**config.mk**
```make
export PLATFORM = ihp-sg13g2
export DESIGN_NAME = alu_exec
export DESIGN_NICKNAME = d
export VERILOG_FILES = /design/src/rtl/alu_pkg.sv /design/src/rtl/alu_mul8.sv /design/src/rtl/alu_exec.sv
export SDC_FILE = /design/constraint.sdc
export NUM_CORES = 1
export LEC_CHECK = 0
export ABC_AREA = 1
export BUFFER_PORTS_ARGS = -buffer_cell sg13g2_buf_2
export CORE_MARGIN = 35
export CORE_UTILIZATION = 64
export CTS_BUF_LIST = sg13g2_buf_16
export DETAILED_ROUTE_END_ITERATION = 16
export MAX_ROUTING_LAYER = Metal4
export PLACE_DENSITY = 0.95
export RECOVER_POWER = 50
export SLEW_MARGIN = 10
export SYNTH_ARGS = -nofsm -noshare
export SYNTH_HDL_FRONTEND = slang
export SYNTH_SLANG_ARGS = --single-unit
```
**constraint.sdc**
```tcl
create_clock -name clk_i -period 4.4 [get_ports clk_i]
set_clock_uncertainty 0.1 [all_clocks]
set_input_delay 0.22 -clock clk_i [delete_from_list [all_inputs] [get_ports clk_i]]
set_output_delay 0.22 -clock clk_i [all_outputs]
set_load 0.01 [all_outputs]
```
**src/rtl/alu_pkg.sv**
```systemverilog
// Shared definitions for the execute-stage ALU: opcode and FSM state encodings.
package alu_pkg;

    // Operand/result width; only 8 is supported.
    localparam int ALU_DATA_W = 8;

    // Opcode field as seen on OP.
    typedef enum logic [2:0] {
        OP_ADD = 3'b000,
        OP_SUB = 3'b001,
        OP_AND = 3'b010,
        OP_OR  = 3'b011,
        OP_XOR = 3'b100,
        OP_SHL = 3'b101,
        OP_SHR = 3'b110,
        OP_MUL = 3'b111
    } alu_op_e;

    // Sequencer states: idle, iterative multiply, one-cycle write-back.
    typedef enum logic [1:0] {
        ST_IDLE = 2'd0,
        ST_MUL  = 2'd1,
        ST_WB   = 2'd2
    } alu_state_e;

    // Number of shift-add steps the multiplier needs for an 8-bit multiplier operand.
    localparam int MUL_STEPS = 8;

endpackage : alu_pkg

```
**src/rtl/alu_mul8.sv**
```systemverilog
// Iterative 8x8 unsigned shift-add multiplier: load once, then one multiplier bit per step.
// The next-state product is exported so the caller can capture the final product on the
// same edge as the last step.
module alu_mul8
    import alu_pkg::*;
(
    input  logic        clk_i,
    input  logic        rst_i,
    input  logic        load_i,
    input  logic        step_i,
    input  logic [7:0]  a_i,
    input  logic [7:0]  b_i,
    output logic [15:0] prod_next_o,
    output logic        last_o
);

    logic [15:0] prod_q;
    logic [15:0] prod_d;
    logic [15:0] mcand_q;
    logic [7:0]  mplier_q;
    logic [2:0]  cnt_q;

    // Partial-product add for the current multiplier bit and last-step detection.
    always_comb begin
        prod_d = prod_q;
        if (mplier_q[0]) begin
            prod_d = prod_q + mcand_q;
        end
        prod_next_o = prod_d;
        last_o      = step_i && (cnt_q == 3'(MUL_STEPS - 1));
    end

    // Datapath: clear accumulator on load, otherwise accumulate and shift per step.
    always_ff @(posedge clk_i) begin
        if (load_i) begin
            prod_q   <= '0;
            mcand_q  <= {8'd0, a_i};
            mplier_q <= b_i;
        end else if (step_i) begin
            prod_q   <= prod_d;
            mcand_q  <= {mcand_q[14:0], 1'b0};
            mplier_q <= {1'b0, mplier_q[7:1]};
        end
    end

    // Step counter; restarted by every load.
    always_ff @(posedge clk_i) begin
        if (rst_i) begin
            cnt_q <= '0;
        end else if (load_i) begin
            cnt_q <= '0;
        end else if (step_i) begin
            cnt_q <= cnt_q + 3'd1;
        end
    end

endmodule : alu_mul8

```
**src/rtl/alu_exec.sv**
```systemverilog
// Execute-stage ALU with register-file write-back handshake.
// Single-cycle ops write back in the cycle after acceptance; MUL runs eight
// shift-add cycles in alu_mul8 before its write-back cycle. Results and flags
// only change on entry to write-back and are held until the next one.
module alu_exec
    import alu_pkg::*;
#(
    parameter int DATA_W = ALU_DATA_W
)
(
    input  logic              clk_i,
    input  logic              reset_i,
    input  logic              start_i,
    input  logic [2:0]        op_i,
    input  logic [DATA_W-1:0] opa_i,
    input  logic [DATA_W-1:0] opb_i,
    input  logic [DATA_W-1:0] cin_bus_i,
    input  logic [1:0]        dest_i,
    output logic              busy_o,
    output logic              done_o,
    output logic [DATA_W-1:0] result_o,
    output logic [DATA_W-1:0] result_hi_o,
    output logic              zf_o,
    output logic              cf_o,
    output logic              nf_o,
    output logic              vf_o,
    output logic              wb_we_o,
    output logic [1:0]        wb_wa_o
);

    // Single-cycle ALU: returns {cf, vf, result}. MUL is handled by alu_mul8.
    function automatic logic [DATA_W+1:0] alu_compute(
        input logic [2:0]        op,
        input logic [DATA_W-1:0] a,
        input logic [DATA_W-1:0] b,
        input logic              cin
    );
        logic [DATA_W:0]   wide;
        logic [DATA_W-1:0] res;
        logic              cf;
        logic              vf;
        wide = '0;
        res  = '0;
        cf   = 1'b0;
        vf   = 1'b0;
        case (op)
            OP_ADD: begin
                wide = {1'b0, a} + {1'b0, b} + {{DATA_W{1'b0}}, cin};
                res  = wide[DATA_W-1:0];
                cf   = wide[DATA_W];
                // Same-sign operands producing an opposite-sign result overflow.
                vf   = (a[DATA_W-1] == b[DATA_W-1]) && (res[DATA_W-1] != a[DATA_W-1]);
            end
            OP_SUB: begin
                // The ninth bit of the zero-extended difference is the borrow.
                wide = {1'b0, a} - {1'b0, b} - {{DATA_W{1'b0}}, cin};
                res  = wide[DATA_W-1:0];
                cf   = wide[DATA_W];
                vf   = (a[DATA_W-1] != b[DATA_W-1]) && (res[DATA_W-1] != a[DATA_W-1]);
            end
            OP_AND: res = a & b;
            OP_OR:  res = a | b;
            OP_XOR: res = a ^ b;
            OP_SHL: begin
                res = {a[DATA_W-2:0], cin};
                cf  = a[DATA_W-1];
            end
            OP_SHR: begin
                res = {cin, a[DATA_W-1:1]};
                cf  = a[0];
            end
            default: begin
                res = '0;
            end
        endcase
        return {cf, vf, res};
    endfunction

    alu_state_e          state_q;
    alu_state_e          state_d;
    logic                accept;
    logic                is_mul;
    logic                mul_load;
    logic                mul_step;
    logic                mul_last;
    logic                wb_alu;
    logic                wb_mul;
    logic [2*DATA_W-1:0] mul_prod;
    logic [DATA_W+1:0]   alu_out;

    logic [DATA_W-1:0]   result_q;
    logic [DATA_W-1:0]   result_hi_q;
    logic                zf_q;
    logic                cf_q;
    logic                nf_q;
    logic                vf_q;
    logic [1:0]          dest_q;

    // Only bit 0 of the constant bus is meaningful as carry-in.
    logic                cin_bus_unused;
    assign cin_bus_unused = ^cin_bus_i[DATA_W-1:1];

    assign is_mul  = (op_i == OP_MUL);
    assign accept  = start_i && (state_q == ST_IDLE);
    assign alu_out = alu_compute(op_i, opa_i, opb_i, cin_bus_i[0]);
    assign wb_alu  = accept && !is_mul;
    assign wb_mul  = (state_q == ST_MUL) && mul_last;

    // Next-state and multiplier control; START is only looked at in IDLE.
    always_comb begin
        state_d  = state_q;
        mul_load = 1'b0;
        mul_step = 1'b0;
        case (state_q)
            ST_IDLE: begin
                if (start_i) begin
                    if (is_mul) begin
                        mul_load = 1'b1;
                        state_d  = ST_MUL;
                    end else begin
                        state_d  = ST_WB;
                    end
                end
            end
            ST_MUL: begin
                mul_step = 1'b1;
                if (mul_last) begin
                    state_d = ST_WB;
                end
            end
            ST_WB: begin
                state_d = ST_IDLE;
            end
            default: begin
                state_d = ST_IDLE;
            end
        endcase
    end

    // State register; reset aborts any operation in flight.
    always_ff @(posedge clk_i) begin
        if (reset_i) begin
            state_q <= ST_IDLE;
        end else begin
            state_q <= state_d;
        end
    end

    // Write-back address is latched at acceptance and held until the next one.
    always_ff @(posedge clk_i) begin
        if (reset_i) begin
            dest_q <= '0;
        end else if (accept) begin
            dest_q <= dest_i;
        end
    end

    // Result and flag registers load only on entry to write-back.
    always_ff @(posedge clk_i) begin
        if (reset_i) begin
            result_q    <= '0;
            result_hi_q <= '0;
            zf_q        <= 1'b0;
            cf_q        <= 1'b0;
            nf_q        <= 1'b0;
            vf_q        <= 1'b0;
        end else if (wb_alu) begin
            result_q    <= alu_out[DATA_W-1:0];
            result_hi_q <= '0;
            zf_q        <= (alu_out[DATA_W-1:0] == '0);
            cf_q        <= alu_out[DATA_W+1];
            nf_q        <= alu_out[DATA_W-1];
            vf_q        <= alu_out[DATA_W];
        end else if (wb_mul) begin
            result_q    <= mul_prod[DATA_W-1:0];
            result_hi_q <= mul_prod[2*DATA_W-1:DATA_W];
            zf_q        <= (mul_prod == '0);
            cf_q        <= (mul_prod[2*DATA_W-1:DATA_W] != '0);
            nf_q        <= mul_prod[2*DATA_W-1];
            vf_q        <= 1'b0;
        end
    end

    alu_mul8 u_mul (
        .clk_i       (clk_i),
        .rst_i       (reset_i),
        .load_i      (mul_load),
        .step_i      (mul_step),
        .a_i         (opa_i),
        .b_i         (opb_i),
        .prod_next_o (mul_prod),
        .last_o      (mul_last)
    );

    assign busy_o      = (state_q != ST_IDLE);
    assign done_o      = (state_q == ST_WB);
    assign wb_we_o     = (state_q == ST_WB);
    assign wb_wa_o     = dest_q;
    assign result_o    = result_q;
    assign result_hi_o = result_hi_q;
    assign zf_o        = zf_q;
    assign cf_o        = cf_q;
    assign nf_o        = nf_q;
    assign vf_o        = vf_q;

endmodule : alu_exec

```
======== Word level (Yosys, flattened, before mapping) ========
Index checks and enable logic that the tools add are counted.
storage, ports and cells
  flip-flop bits (word level) ............. 67
operators by class
  $add $sub $neg .......................... 6
  eq/ne operators ......................... 16
  mux-type cells .......................... 26
  bitwise gates (word level) .............. 3
  reduce and logical (&&, ||, !) cells .... 18
operator list
  operator                                                                number
  8-bit one-hot mux with 7 select lines                                   1
  8-bit two-way mux                                                       6
  16-bit adder                                                            1
  16-bit logical NOT                                                      1
  16-bit two-way mux                                                      1
  3-bit equality test (second input constant)                             5
  1-bit two-way mux                                                       12
  8-bit by 8-bit adder with 9-bit output                                  1
  9-bit by 1-bit adder with 9-bit output                                  1
  8-bit by 8-bit subtractor with 9-bit output                             1
  9-bit by 1-bit subtractor with 9-bit output                             1
  8-bit AND                                                               1
  8-bit logical NOT                                                       1
  8-bit bitwise OR                                                        1
  8-bit nonzero test                                                      1
  8-bit bitwise XOR                                                       1
  3-bit by 2-bit equality test with 1-bit output (second input constant)  2
  1-bit logical AND                                                       6
  2-bit two-way mux                                                       3
  2-bit nonzero test                                                      3
  2-bit inequality test (second input constant)                           2
  1-bit one-hot mux with 4 select lines                                   1
  2-bit one-hot mux with 2 select lines                                   1
  2-bit OR reduction                                                      2
  11 further kinds                                                        13

======== Logic depth before layout (Yosys ltp) ========
Gate-level depths: netlist (run 1).
  depth in word-level cells ............... 6
  mapped depth ............................ 27
  mapped depth without buffers ............ 27

======== Cells and area by module ========
A second synthesis (run 1) with hierarchy kept.
unflattened totals
  cell total of the unflattened synthesis .. 683
  area, all modules ....................... 8447.1 um^2
modules (own cells, without submodules)
  module    times used  cells an instance  area an instance (um^2)  seq. area each (um^2)
  alu_mul8  1           343                4586.3                   2106.5
  alu_exec  1           340                3860.7                   1175.7

======== Worst setup path before layout (run 1) ========
Ideal clock, no wire load.
  path type ............................... register to register
  from .................................... reg u_mul.mcand_q[0]
  to ...................................... reg cf_q, in the netlist cf_o
  arrival ................................. 1.666 ns
  required time ........................... 4.182 ns
  slack ................................... 2.516 ns
  cell stages (with the launch flop) ...... 25
  buffers on the path ..................... 0
  path through ............................ dfrbpq_1 -> nand2_2 -> o21ai_1 -> nand2_2 -> nand2_2 -> nand2_2 -> nand2_2 -> nand2_2 -> nand2_2 -> nand3_1 -> nand2_2 -> nand3_1 -> nand2_2 -> nand2_1 -> nand2_1 -> nand3_1 -> nand2b_2 -> nor2b_2 -> nand2_2 -> nor2_1 -> nand3_1 -> nor2_2 -> nor2b_2 -> nor2b_2 -> nor2b_2
on the way
  word-level cells in the longest chain between the ends .. 5
ends and longest elaborated chain
  what                    line             source
  from (decl)             alu_mul8.sv:19   logic [15:0] mcand_q;
  from (signal assigned)  alu_mul8.sv:37   mcand_q <= {8'd0, a_i};
  from (signal assigned)  alu_mul8.sv:41   mcand_q <= {mcand_q[14:0], 1'b0};
  16-bit adder            alu_mul8.sv:27   prod_d = prod_q + mcand_q;
  16-bit two-way mux      alu_mul8.sv:26   if (mplier_q[0]) begin
  8-bit nonzero test      alu_exec.sv:178  cf_q <= (mul_prod[2*DATA_W-1:DATA_W] != '0);
  1-bit two-way mux       alu_exec.sv:174  end else if (wb_mul) begin
  1-bit two-way mux       alu_exec.sv:167  end else if (wb_alu) begin
  to (signal assigned)    alu_exec.sv:171  cf_q <= alu_out[DATA_W+1];
  to (signal assigned)    alu_exec.sv:178
  to (decl)               alu_exec.sv:94   logic cf_q;
No other way between the ends. The select of a mux whose other input is x is not followed.
A chain may end at the register's enable or synchronous reset.

======== Worst setup path after layout (run 1) ========
  from .................................... reg u_mul.mcand_q[2]
  to ...................................... reg cf_q, in the netlist cf_o
Same word-level chain as after synthesis.

==> impl_results.md, run 1 <==
* DRT Metal2 WL at 10.4 mm
* Antenna violations before repair at 0
* Post-DP HPWL at 15.2 mm
* Yosys reg bits at 67
* Std cell rows at 29
* Final #Nets at 844
* Initial Util at 67.3%
* H-tree levels at 4
* Total CTS buffers at 17
* Die area at 0.0343 mm2
* Mapped Area at 0.00850 mm2
* Max-cap viol count at 0
* Vias per cell at 6.36
* Max-fanout violation count at 1
* Initial DRC count at 554
* Post-synthesis sequential area ratio at 38.6%
* RSZ-0062 raised after global routing: false
* Status: finished with violations
* Worst Path Max Fanout at 4
* Failing checks: fanout limit
* Hold buffer count at cts at 0
* Max Buffers Root-to-Sink at 2
* VDD IR max at 2.77 mV
* Die Y at 185 um
* Worst slew margin at 78.0%
* Clock root buffer: buf_16
* PortBufs at 49
* CP Class: reg -> reg
* Yosys warning count at 1
* Vias in the first global route at 4950
* Tightest Pin Transition at 0.553 ns
* Top Ports at 57
* Remaining antenna violation count at 0
* Startpoint Class: flip-flop
* Sink Count at 67
* Antenna diode count at 0
* Leakage power at 232 nW
* Post-CTS setup buffer count at 0
* Crit-path cells: xor2_1 -> nand2_2 -> nand2_2 -> nand2_2 -> nand2_2 -> nand2_1 -> nand2_1 -> nand2_2 -> nand2_2 -> nand3_1 -> nand2_2 -> xor2_1 -> a21oi_1 -> nor2_1 -> nand2_1 -> nor2b_2 -> nand2_2 -> nor2_1 -> nand3_1 -> nor2_2 -> nor2b_2 -> nor2b_2 -> nor2b_2
* PwrDens at 243 mW/mm2
* FMAX at 420 MHz
* Grt total ovfl at 0
* Hold WC Path Type: in -> reg
* Gr usage total at 11.5%
* Core Footprint at 0.0126 mm2
* Metal4 WL at 2.48 mm
* Final slew viol count at 0
* Synth top area share at 38.6%
* Post-layout minimum cycle time at 2.38 ns
* Yosys cell types at 32
* Pre-CTS setup slack at 2.12 ns
* Worst-path clk slew at 0.02 ns
* Endpoints failing setup at 0
* CP max stage cell: dfrbpq_1
* Setup TNS at 0 ns
* CP endpoint kind: flip-flop
* Tap cells at 0
* Final hold vios at 0
* Cts repair resizes at 0
* TritonRoute pass-1 iters at 5
* Routed WL at 21.0 mm
* Clock Latency Late Sink at 0.21 ns
* Cell repeated most along the worst path: nand2_2
* Syn-to-layout area delta at 19.2%
* Ranking of synthesized cells by area: dfrbpq_1 (39%), nand2_1 (9.5%), o21ai_1 (8.3%), inv_1 (6.2%), nor2_1 (5.3%)
* Fillers at 498
* CP arrival at 2.38 ns
* Die Width at 185 um
* Setup slack after layout at 2.02 ns
* First-pass GRT wire length at 32.9 mm
* WL/cell at 25.5 um
* Worst path max stage delay at 0.24 ns
* Drc violations at 0
* Pin count of the biggest net entering global routing at 17
* GP Congestion at 0.643
* Synth area leader: dfrbpq_1
* Post-synthesis average cell area at 12.5 um2
* Mapped Cells at 678
* Fraction of layout cells with a size suffix above 1 at 10.4%
* Routed wl Metal3 at 8.08 mm
* CTS tree: built
* Worst path required time at 4.40 ns
* Fin crit share at 54.2%
* DR vias at 5231
## registers in the layout, summed over array words and instances, names as in the netlist
name,cells
u_mul.mcand_q,16
u_mul.prod_q,16
result_hi_o,8
result_o,8
u_mul.mplier_q,8
u_mul.cnt_q,3
state_q,2
wb_wa_o,2
cf_o,1
nf_o,1
vf_o,1
zf_o,1
## Yosys cell counts (all sizes together)
| cell type | instances |
|---|---|
| o21ai | 78 |
| nand2 | 139 |
| nand3b | 4 |
| nor3 | 19 |
| xor2 | 9 |
| a221oi | 3 |
| buf | 23 |
| a21o | 4 |
| nand4 | 1 |
| dfrbpq | 67 |
| inv | 103 |
| nand3 | 30 |
| nand2b | 19 |
| nor2b | 19 |
| and2 | 4 |
| tiehi | 1 |
| a21oi | 46 |
| a22oi | 27 |
| nor2 | 67 |
| xnor2 | 12 |
| nor4 | 3 |
## routing by layer
layer   vias to the layer above  global-route usage (%)  part of all wire [%]
Metal1                     2466                       -                     -
Metal2                     2308                    22.2                    50
Metal3                      457                    11.2                    39
Metal4                        0                    1.09                    12
Metal5                        -                       -                     0
## layout make-up
class / instances / area [um2] / share of cell area, %
Multi-Input combinational cell: 484 / 4390 / 43.3
Clock buffer: 17 / 771 / 7.61
Clock inverter: 13 / 70.8 / 0.698
Sequential cell: 67 / 3280 / 32.4
Tie cell: 67 / 486 / 4.80
Timing Repair Buffer: 72 / 566 / 5.59
Inverter: 103 / 570 / 5.62
## cells by family (layout without fill, tap and decap cells)
group | after synthesis | after routing | share of synthesized area [%]
other | 1 | 67 | 0.0854
flip-flops | 67 | 67 | 38.6
XOR/XNOR | 21 | 21 | 3.59
AO/OA/AOI/OAI | 158 | 158 | 18.0
AND/OR/NAND/NOR | 305 | 305 | 30.1
buffers and inverters | 126 | 205 | 9.60
## final timing paths
kind                          from             end  slack (ns)  cells past startpoint
setup / recovery  u_mul.mcand_q[2]            cf_o        2.02                     23
hold / removal           dest_i[1]      wb_wa_o[1]        0.07                      3
setup reg to reg  u_mul.mcand_q[2]            cf_o        2.02                     23
hold reg to reg     result_hi_o[7]  result_hi_o[7]        0.21                      2
## where the power goes
part / internal, mW / switching, mW / total [mW]
Combinational: 0.212 / 0.393 / 0.605
Clock: 0.565 / 0.231 / 0.796
Sequential: 0.992 / 0.0721 / 1.06
Total: 1.77 / 0.696 / 2.46
## stage by stage
| step | instances | hold slack, ns | util (%) | cell area, um2 | power [mW] |
|---|---|---|---|---|---|
| 2_1_floorplan | 744 | 0.169 | - | 8980 | 1.49 |
| 3_3_place_gp | 793 | 0.191 | 74.1 | 9350 | 1.59 |
| 3_5_place_dp | 793 | 0.197 | 74.1 | 9350 | 1.64 |
| 4_1_cts | 823 | 0.0576 | 80.7 | 10200 | 2.46 |
| 5_1_grt | 823 | 0.0644 | 80.2 | 10100 | 2.57 |
| 6_report | 823 | 0.0693 | 80.2 | 10100 | 2.46 |
## worst max-delay path, delay by kind of cell, from the launching register on
family,cells,cell delay (ns)
flops,1,0.24
compound gates,1,0.17
xor+xnor,2,0.34
simple gates,20,1.42
## cell usage in the layout, fill, tap and decap left out, drive strengths merged
cell type	Yosys	layout
nand3	30	30
nand4	1	1
xor2	9	9
inv	103	116
tiehi	1	67
a221oi	3	3
xnor2	12	12
nor4	3	3
and2	4	4
a21o	4	4
a21oi	46	46
buf	23	89
nand2	139	139
nand2b	19	19
nor2	67	67
nor2b	19	19
o21ai	78	78
dfrbpq	67	67
a22oi	27	27
nor3	19	19
nand3b	4	4
No activity file was read; power rests on OpenSTA's default activity.
==> run 2, diff against run 1 <==
--- a/config.mk
+++ b/config.mk
@@ -8,11 +8,11 @@
 export ABC_AREA = 1
 export BUFFER_PORTS_ARGS = -buffer_cell sg13g2_buf_2
 export CORE_MARGIN = 35
-export CORE_UTILIZATION = 64
+export CORE_UTILIZATION = 54
 export CTS_BUF_LIST = sg13g2_buf_16
 export DETAILED_ROUTE_END_ITERATION = 16
 export MAX_ROUTING_LAYER = Metal4
-export PLACE_DENSITY = 0.95
+export PLACE_DENSITY = 0.86
 export RECOVER_POWER = 50
 export SLEW_MARGIN = 10
 export SYNTH_ARGS = -nofsm -noshare
==> constraint.sdc (replaced) <==
create_clock -name clk_i -period 2.17 [get_ports clk_i]
set_clock_uncertainty 0.1 [all_clocks]
set_input_delay 0.1085 -clock clk_i [delete_from_list [all_inputs] [get_ports clk_i]]
set_output_delay 0.1085 -clock clk_i [all_outputs]
set_load 0.01 [all_outputs]
==> run 2 against run 1 <==
The run still ends with fanout limit unresolved. Fmax rose by 10%. Global-route usage shrank 2.4 points. Sequential share of layout area decreased by 0.79 points. Clock power is 100% higher. Via count is 5.4% lower. Critical path depth fell by 1. Critical endpoint is now zf_o.
==> impl_results.md, run 2 (synthesis results as in run 1) <==
* Fillers at 773 (was 498)
* Die area at 0.0382 mm2 (was 0.0343 mm2)
* Die Y at 195 um (was 185 um)
* DR top layer: Metal4 (unchanged)
* Failing checks: fanout limit (unchanged)
* TritonRoute pass-1 iters at 4 (was 5)
* Tightest Pin Transition at 0.500 ns (was 0.553 ns)
* Initial DRC count at 317 (was 554)
* VDD IR max at 6.16 mV (was 2.77 mV)
* Setup TNS at 0 ns (unchanged)
* GP Congestion at 0.655 (was 0.643)
* Gr usage total at 9.08% (was 11.5%)
* Pin count of the biggest net entering global routing at 17 (unchanged)
* Routed WL at 19.6 mm (was 21.0 mm)
* Tap cells at 0 (unchanged)
* Max-fanout violation count at 1 (unchanged)
* First-pass GRT wire length at 30.1 mm (was 32.9 mm)
* Area of the multi-input gates at 0.00444 mm2 (was 0.00439 mm2)
* Top flop regs: u_mul.mcand_q (16), u_mul.prod_q (16) (unchanged)
* WL/cell at 23.1 um (was 25.5 um)
* CTS tree: built (unchanged)
* Post-layout instance area at 0.0104 mm2 (was 0.0101 mm2)
* Die Width at 195 um (was 185 um)
* Routed wl Metal3 at 7.97 mm (was 8.08 mm)
* Switch Pwr at 1.37 mW (was 0.696 mW)
* Leakage power at 357 nW (was 232 nW)
* Worst R2R Setup Slack at 0.004 ns (was 2.02 ns)
* Power share of the combinational group at 25.2% (was 24.5%)
* Worst Path Max Fanout at 3 (was 4)
* Worst slew margin at 80.1% (was 78.0%)
* Drc violations at 0 (unchanged)
* Part of the power in registers at 42.9% (was 43.2%)
* FMAX at 462 MHz (was 420 MHz)
* Cell Int Power at 3.64 mW (was 1.77 mW)
* Sw frac at 27.3% (was 28.2%)
* H-tree levels at 4 (unchanged)
* Crit path max-delay family: simple AND/OR/NAND/NOR gates (unchanged)
* RSZ-0062 raised after global routing: true (was false)
* Fin crit share at 99.8% (was 54.2%)
* Buf/Inv on CP at 0 (unchanged)
* Clock root buffer: buf_16 (unchanged)
* Fraction of layout cells with a size suffix above 1 at 12.4% (was 10.4%)
* Grt total ovfl at 0 (unchanged)
* Antenna diode count at 0 (unchanged)
* Metal4 WL at 1.10 mm (was 2.48 mm)
* Clk pwr share at 31.9% (was 32.3%)
* CP arrival at 2.15 ns (was 2.38 ns)
* Antenna violations before repair at 0 (unchanged)
* Post-DP HPWL at 15.2 mm (about the same)
* Std cell rows at 32 (was 29)
* Clock Latency Late Sink at 0.21 ns (about the same)
* Top Ports at 57 (unchanged)
* Most common cell after layout, fill and taps aside: inv_1 (was nand2_1)
* PwrDens at 482 mW/mm2 (was 243 mW/mm2)
* DR vias at 4951 (was 5231)
* Crit-path cells: nand2_2 -> o21ai_1 -> nand2_2 -> nand2_2 -> nand2_2 -> nand2_2 -> nand2_2 -> nand2_2 -> nand3_1 -> nand2_2 -> nand3_1 -> nand2_2 -> nand3_1 -> nand2_2 -> nand3_1 -> nand2_2 -> nand3_1 -> nand3_1 -> nand3_1 -> nor2_2 -> nand2_2 -> a21oi_2 (was xor2_1 -> nand2_2 -> nand2_2 -> nand2_2 -> nand2_2 -> nand2_1 -> nand2_1 -> nand2_2 -> nand2_2 -> nand3_1 -> nand2_2 -> xor2_1 -> a21oi_1 -> nor2_1 -> nand2_1 -> nor2b_2 -> nand2_2 -> nor2_1 -> nand3_1 -> nor2_2 -> nor2b_2 -> nor2b_2 -> nor2b_2)
* Post-DP Area at 0.00939 mm2 (was 0.00935 mm2)
* Vias in the first global route at 4674 (was 4950)
* Vias per cell at 5.84 (was 6.36)
* Final #Nets at 869 (was 844)
* Endpoints failing setup at 0 (unchanged)
* Hold WC Path Type: in -> reg (unchanged)
* CP endpoint kind: flip-flop (unchanged)
* Final core utilization at 68.7% (was 80.2%)
* Final slew viol count at 0 (unchanged)
* Status: finished with violations (unchanged)
* Total CTS buffers at 17 (unchanged)
* PortBufs at 49 (unchanged)
* Core Footprint at 0.0152 mm2 (was 0.0126 mm2)
* DRT Metal2 WL at 10.5 mm (was 10.4 mm)
* Max-cap viol count at 0 (unchanged)
* CP max stage cell: dfrbpq_2 (was dfrbpq_1)
* Worst-path clk slew at 0.02 ns (about the same)
* Placed Cells incl. Taps at 798 (was 793)
* Total power at 5.02 mW (was 2.46 mW)
* Sink Count at 67 (unchanged)
* Worst path required time at 2.16 ns (was 4.40 ns)
* CP Class: reg -> reg (unchanged)
* Cell repeated most along the worst path: nand2_2 (unchanged)
* Worst path max stage delay at 0.19 ns (was 0.24 ns)
* Max Buffers Root-to-Sink at 2 (unchanged)
* Syn-to-layout area delta at 22.4% (was 19.2%)
* Most frequent cells in the layout: inv_1 (110), nand2_1 (106), o21ai_1 (78) (was nand2_1 (114), inv_1 (111), o21ai_1 (78))
* Final hold vios at 0 (unchanged)
* Sequential Area at 0.00329 mm2 (was 0.00328 mm2)
* Remaining antenna violation count at 0 (unchanged)
* Startpoint Class: flip-flop (unchanged)
* Post-layout minimum cycle time at 2.17 ns (was 2.38 ns)
* Final cell count without fillers at 848 (was 823)
* Initial Util at 56.1% (was 67.3%)
[run 2: stage by stage]
step,setup slack (ns),hold WS (ns)
after floorplan,0.286,0.107
after global placement,0.0940,0.174
after detailed placement,0.00261,0.187
after CTS,0.0149,0.0229
after global routing,-0.164,0.0440
final,0.00430,0.0418
[run 2: worst paths after layout]
path              cells past startpoint                end         startpoint
setup / recovery                     22               zf_o    u_mul.prod_q[0]
hold / removal                        3  u_mul.mplier_q[6]           opb_i[6]
setup reg to reg                     22               zf_o    u_mul.prod_q[0]
hold reg to reg                       2  u_mul.mplier_q[2]  u_mul.mplier_q[2]
[run 2: metal layers]
| layer | GRT usage [%] | up-vias |
|---|---|---|
| Metal5 | - | - |
| Metal4 | 0.123 | 0 |
| Metal3 | 9.99 | 220 |
| Metal2 | 16.9 | 2216 |
| Metal1 | - | 2515 |
[run 2: tightest hold or removal path, cell delays in order]
cell	delay, ns
buf_2	0.08
a22oi_1	0.06
o21ai_1	0.04
[run 2: final cells by class]
class                   instances  share of cell area [%]
multi-input cells             484                    42.7
flip-flops and latches         67                    31.6
repair buffers                 97                    7.44
clock buffers                  17                    7.41
inverters                     103                    5.53
tie cells                      67                    4.67
clock inverters                13                   0.680
[run 2: power by group through the flow]
stage	logic, mW	registers [mW]	clock network (mW)
finish	1.26	2.15	1.60
global route	1.39	2.17	1.67
floorplan	0.906	2.12	0
detailed placement	1.14	2.16	0
global placement	1.09	2.15	0
CTS	1.19	2.15	1.61
[run 2: repair_timing]
action,CTS,global route
endpoints found under the setup margin,2,7
hold endpoints to repair,8,0
hold buffers,3,0
setup buffers,3,14
gates resized for setup,2,13
pin swaps,4,14
==> run 3, diff against run 2 <==
--- a/config.mk
+++ b/config.mk
@@ -14,6 +14,7 @@
 export MAX_ROUTING_LAYER = Metal4
 export PLACE_DENSITY = 0.86
 export RECOVER_POWER = 50
+export SETUP_SLACK_MARGIN = 0.05
 export SLEW_MARGIN = 10
 export SYNTH_ARGS = -nofsm -noshare
 export SYNTH_HDL_FRONTEND = slang
==> run 3 against run 2 <==
The run ends with fanout limit, setup timing unresolved. Clock-buffer cell count is the same. Cell count grew 0.71%. Clock power is essentially flat. Combinational power up 3%. Critical path depth is 1 higher. Global-route usage is essentially flat. Core utilization is 0.48 points higher. Largest cell class unchanged. Highest routed layer unchanged.
==> impl_results.md, run 3 (synthesis results as in run 1) <==
* TritonRoute pass-1 iters at 4 (unchanged)
* DRT Metal2 WL at 10.9 mm (was 10.5 mm)
* Gr usage total at 9.12% (was 9.08%)
* Worst Path Max Fanout at 4 (was 3)
* Remaining antenna violation count at 0 (unchanged)
* Switch Pwr at 1.40 mW (was 1.37 mW)
* Syn-to-layout area delta at 23.3% (was 22.4%)
* PortBufs at 49 (unchanged)
* Sequential Area at 0.00329 mm2 (about the same)
* Final #Nets at 875 (was 869)
* Cell repeated most along the worst path: nand2_2 (unchanged)
* Worst slew margin at 79.3% (was 80.1%)
* Core Footprint at 0.0152 mm2 (unchanged)
* Max Buffers Root-to-Sink at 2 (unchanged)
* WL/cell at 23.9 um (was 23.1 um)
* Post-layout minimum cycle time at 2.19 ns (was 2.17 ns)
* Tap cells at 0 (unchanged)
* R2r worst-path depth at 23 (was 22)
* Max-cap viol count at 0 (unchanged)
* Vias per cell at 5.96 (was 5.84)
* Worst path max stage delay at 0.21 ns (was 0.19 ns)
* GP Congestion at 0.655 (unchanged)
* CP endpoint kind: flip-flop (unchanged)
* Total power at 5.06 mW (was 5.02 mW)
* Die Width at 195 um (unchanged)
* Final slew viol count at 0 (unchanged)
* Metal4 WL at 1.44 mm (was 1.10 mm)
* PwrDens at 483 mW/mm2 (was 482 mW/mm2)
* H-tree levels at 4 (unchanged)
* Sink Count at 67 (unchanged)
* Endpoints failing setup at 3 (was 0)
* Worst hold slack at 0.0422 ns (was 0.0418 ns)
* Worst-path clk slew at 0.02 ns (about the same)
* Clk pwr share at 31.7% (was 31.9%)
* CP Class: reg -> reg (unchanged)
* CP endpoint: u_mul.prod_q[14] (was zf_o)
* Top Ports at 57 (unchanged)
* Crit-path cells: nor2_2 -> o21ai_1 -> nand2_2 -> nand2_2 -> nand2_2 -> nand2_2 -> nand2_2 -> nand2_2 -> nand3_1 -> nand2_2 -> nand3_1 -> nand2_2 -> nand3_1 -> nand2_2 -> nand3_1 -> nand2_2 -> buf_1 -> nand2_2 -> nand2b_1 -> nand3_1 -> buf_1 -> and2_2 -> o21ai_1 (was nand2_2 -> o21ai_1 -> nand2_2 -> nand2_2 -> nand2_2 -> nand2_2 -> nand2_2 -> nand2_2 -> nand3_1 -> nand2_2 -> nand3_1 -> nand2_2 -> nand3_1 -> nand2_2 -> nand3_1 -> nand2_2 -> nand3_1 -> nand3_1 -> nand3_1 -> nor2_2 -> nand2_2 -> a21oi_2)
* Max-fanout violation count at 1 (unchanged)
* Total CTS buffers at 17 (unchanged)
* Sw frac at 27.7% (was 27.3%)
* Tightest Pin Transition at 0.518 ns (was 0.500 ns)
* Most common cell after layout, fill and taps aside: inv_1 (unchanged)
* Antenna diode count at 0 (unchanged)
* CP arrival at 2.17 ns (was 2.15 ns)
* DR vias at 5087 (was 4951)
* Worst r2r src: u_mul.mcand_q[1] (was u_mul.prod_q[0])
* Routed WL at 20.4 mm (was 19.6 mm)
* Failing checks: fanout limit, setup timing (was fanout limit)
* Status: finished with violations (unchanged)
* Die Y at 195 um (unchanged)
* Initial DRC count at 469 (was 317)
* FMAX at 456 MHz (was 462 MHz)
* Leakage power at 356 nW (was 357 nW)
* Fraction of layout cells with a size suffix above 1 at 13.3% (was 12.4%)
* CTS tree: built (unchanged)
* Fin crit share at 101% (was 99.8%)
* RSZ-0062 raised after global routing: true (unchanged)
* Die area at 0.0382 mm2 (unchanged)
* Std cell rows at 32 (unchanged)
* Vias in the first global route at 4701 (was 4674)
* Reg2reg end: u_mul.prod_q[14] (was zf_o)
* Routed wl Metal3 at 8.07 mm (was 7.97 mm)
* Worst R2R Setup Slack at -0.02 ns (was 0.004 ns)
* Part of the power in registers at 42.6% (was 42.9%)
* CP max stage cell: dfrbpq_2 (unchanged)
* First-pass GRT wire length at 30.2 mm (was 30.1 mm)
* Drc violations at 0 (unchanged)
* Pin count of the biggest net entering global routing at 17 (unchanged)
* Setup slack after layout at -0.0247 ns (was 0.00430 ns)
* Fillers at 760 (was 773)
* Post-DP Area at 0.00939 mm2 (unchanged)
* Power share of the combinational group at 25.7% (was 25.2%)
* Antenna violations before repair at 0 (unchanged)
* Clock root buffer: buf_16 (unchanged)
* Hold WC Path Type: in -> reg (unchanged)
* Startpoint Class: flip-flop (unchanged)
* CP startpoint: u_mul.mcand_q[1] (was u_mul.prod_q[0])
* Clock Latency Late Sink at 0.21 ns (about the same)
* Area of the multi-input gates at 0.00447 mm2 (was 0.00444 mm2)
* Initial Util at 56.1% (unchanged)
* Top flop regs: u_mul.mcand_q (16), u_mul.prod_q (16) (unchanged)
* Cell Int Power at 3.66 mW (was 3.64 mW)
* Most frequent cells in the layout: inv_1 (110), nand2_1 (100), o21ai_1 (78) (was inv_1 (110), nand2_1 (106), o21ai_1 (78))
* Post-DP HPWL at 15.2 mm (unchanged)
* VDD IR max at 6.46 mV (was 6.16 mV)
* Post-layout instance area at 0.0105 mm2 (was 0.0104 mm2)
* Worst path required time at 2.15 ns (was 2.16 ns)
* Final hold vios at 0 (unchanged)
* Grt total ovfl at 0 (unchanged)
-- run 3: cell count changes in the layout (fill, tap and decap cells not counted) --
| cell | delta |
|---|---|
| nor2_1 | -1 |
| buf_1 | +6 |
| dfrbpq_2 | +1 |
| nor2_2 | +1 |
| dfrbpq_1 | -1 |
| and2_2 | +1 |
| nand2_1 | -6 |
| nand2_2 | +6 |
| and2_1 | -1 |
-- run 3: worst min path at each step --
stage | cells past startpoint | slack (ns) | endpoint | startpoint
3_5_place_dp | 3 | 0.19 | wb_wa_o[0] | dest_i[0]
4_1_cts | 3 | 0.02 | u_mul.mplier_q[2] | opb_i[2]
6_report | 3 | 0.04 | u_mul.mplier_q[2] | opb_i[2]
2_1_floorplan | 2 | 0.11 | wb_wa_o[0] | dest_i[0]
3_3_place_gp | 3 | 0.17 | wb_wa_o[1] | dest_i[1]
5_1_grt | 3 | 0.04 | u_mul.mplier_q[2] | opb_i[2]
-- run 3: worst max-delay path: cells and delay by family, from the launching register on --
family,cells,cell delay (ns)
DFF,1,0.21
AOI/OAI and AO/OA,2,0.22
and+or+nand+nor,19,1.32
buffers and inverters,2,0.18
-- run 3: cell type report --
class | instances | area share [%]
clock buffers | 17 | 7.36
multi-input cells | 484 | 42.6
tie cells | 67 | 4.64
clock inverters | 13 | 0.675
flip-flops and latches | 67 | 31.4
repair buffers | 103 | 7.81
inverters | 103 | 5.49
-- run 3: timing repair --
item,4_1_cts,5_1_grt
endpoints found under the setup margin,2,9
hold buffers,3,0
endpoints found under the hold margin,8,0
pin swaps,9,14
setup buffers,7,17
resized for setup,8,16
-- run 3: per-layer routing --
| layer | GRT usage, % | part of all wire, % | vias to the layer above |
|---|---|---|---|
| Metal1 | - | - | 2525 |
| Metal2 | 17.2 | 53 | 2299 |
| Metal3 | 9.87 | 40 | 263 |
| Metal4 | 0.134 | 7.0 | 0 |
| Metal5 | - | 0 | - |
-- run 3: per-stage QoR --
step / setup WS, ns / cells / utilization, % / TNS (ns)
floorplan: 0.286 / 744 / - / 0
global placement: 0.0940 / 798 / 61.9 / 0
detailed placement: 0.00261 / 798 / 61.9 / 0
CTS: 0.0570 / 838 / 68.3 / 0
global route: -0.172 / 854 / 69.2 / -0.711
finish: -0.0247 / 854 / 69.2 / -0.0334
-- run 3: power groups by stage --
stage               registers [mW]  logic [mW]  clock network (mW)
floorplan                     2.12       0.906                   0
global placement              2.15        1.09                   0
detailed placement            2.16        1.14                   0
CTS                           2.15        1.20                1.61
global route                  2.18        1.43                1.67
finish                        2.15        1.30                1.60
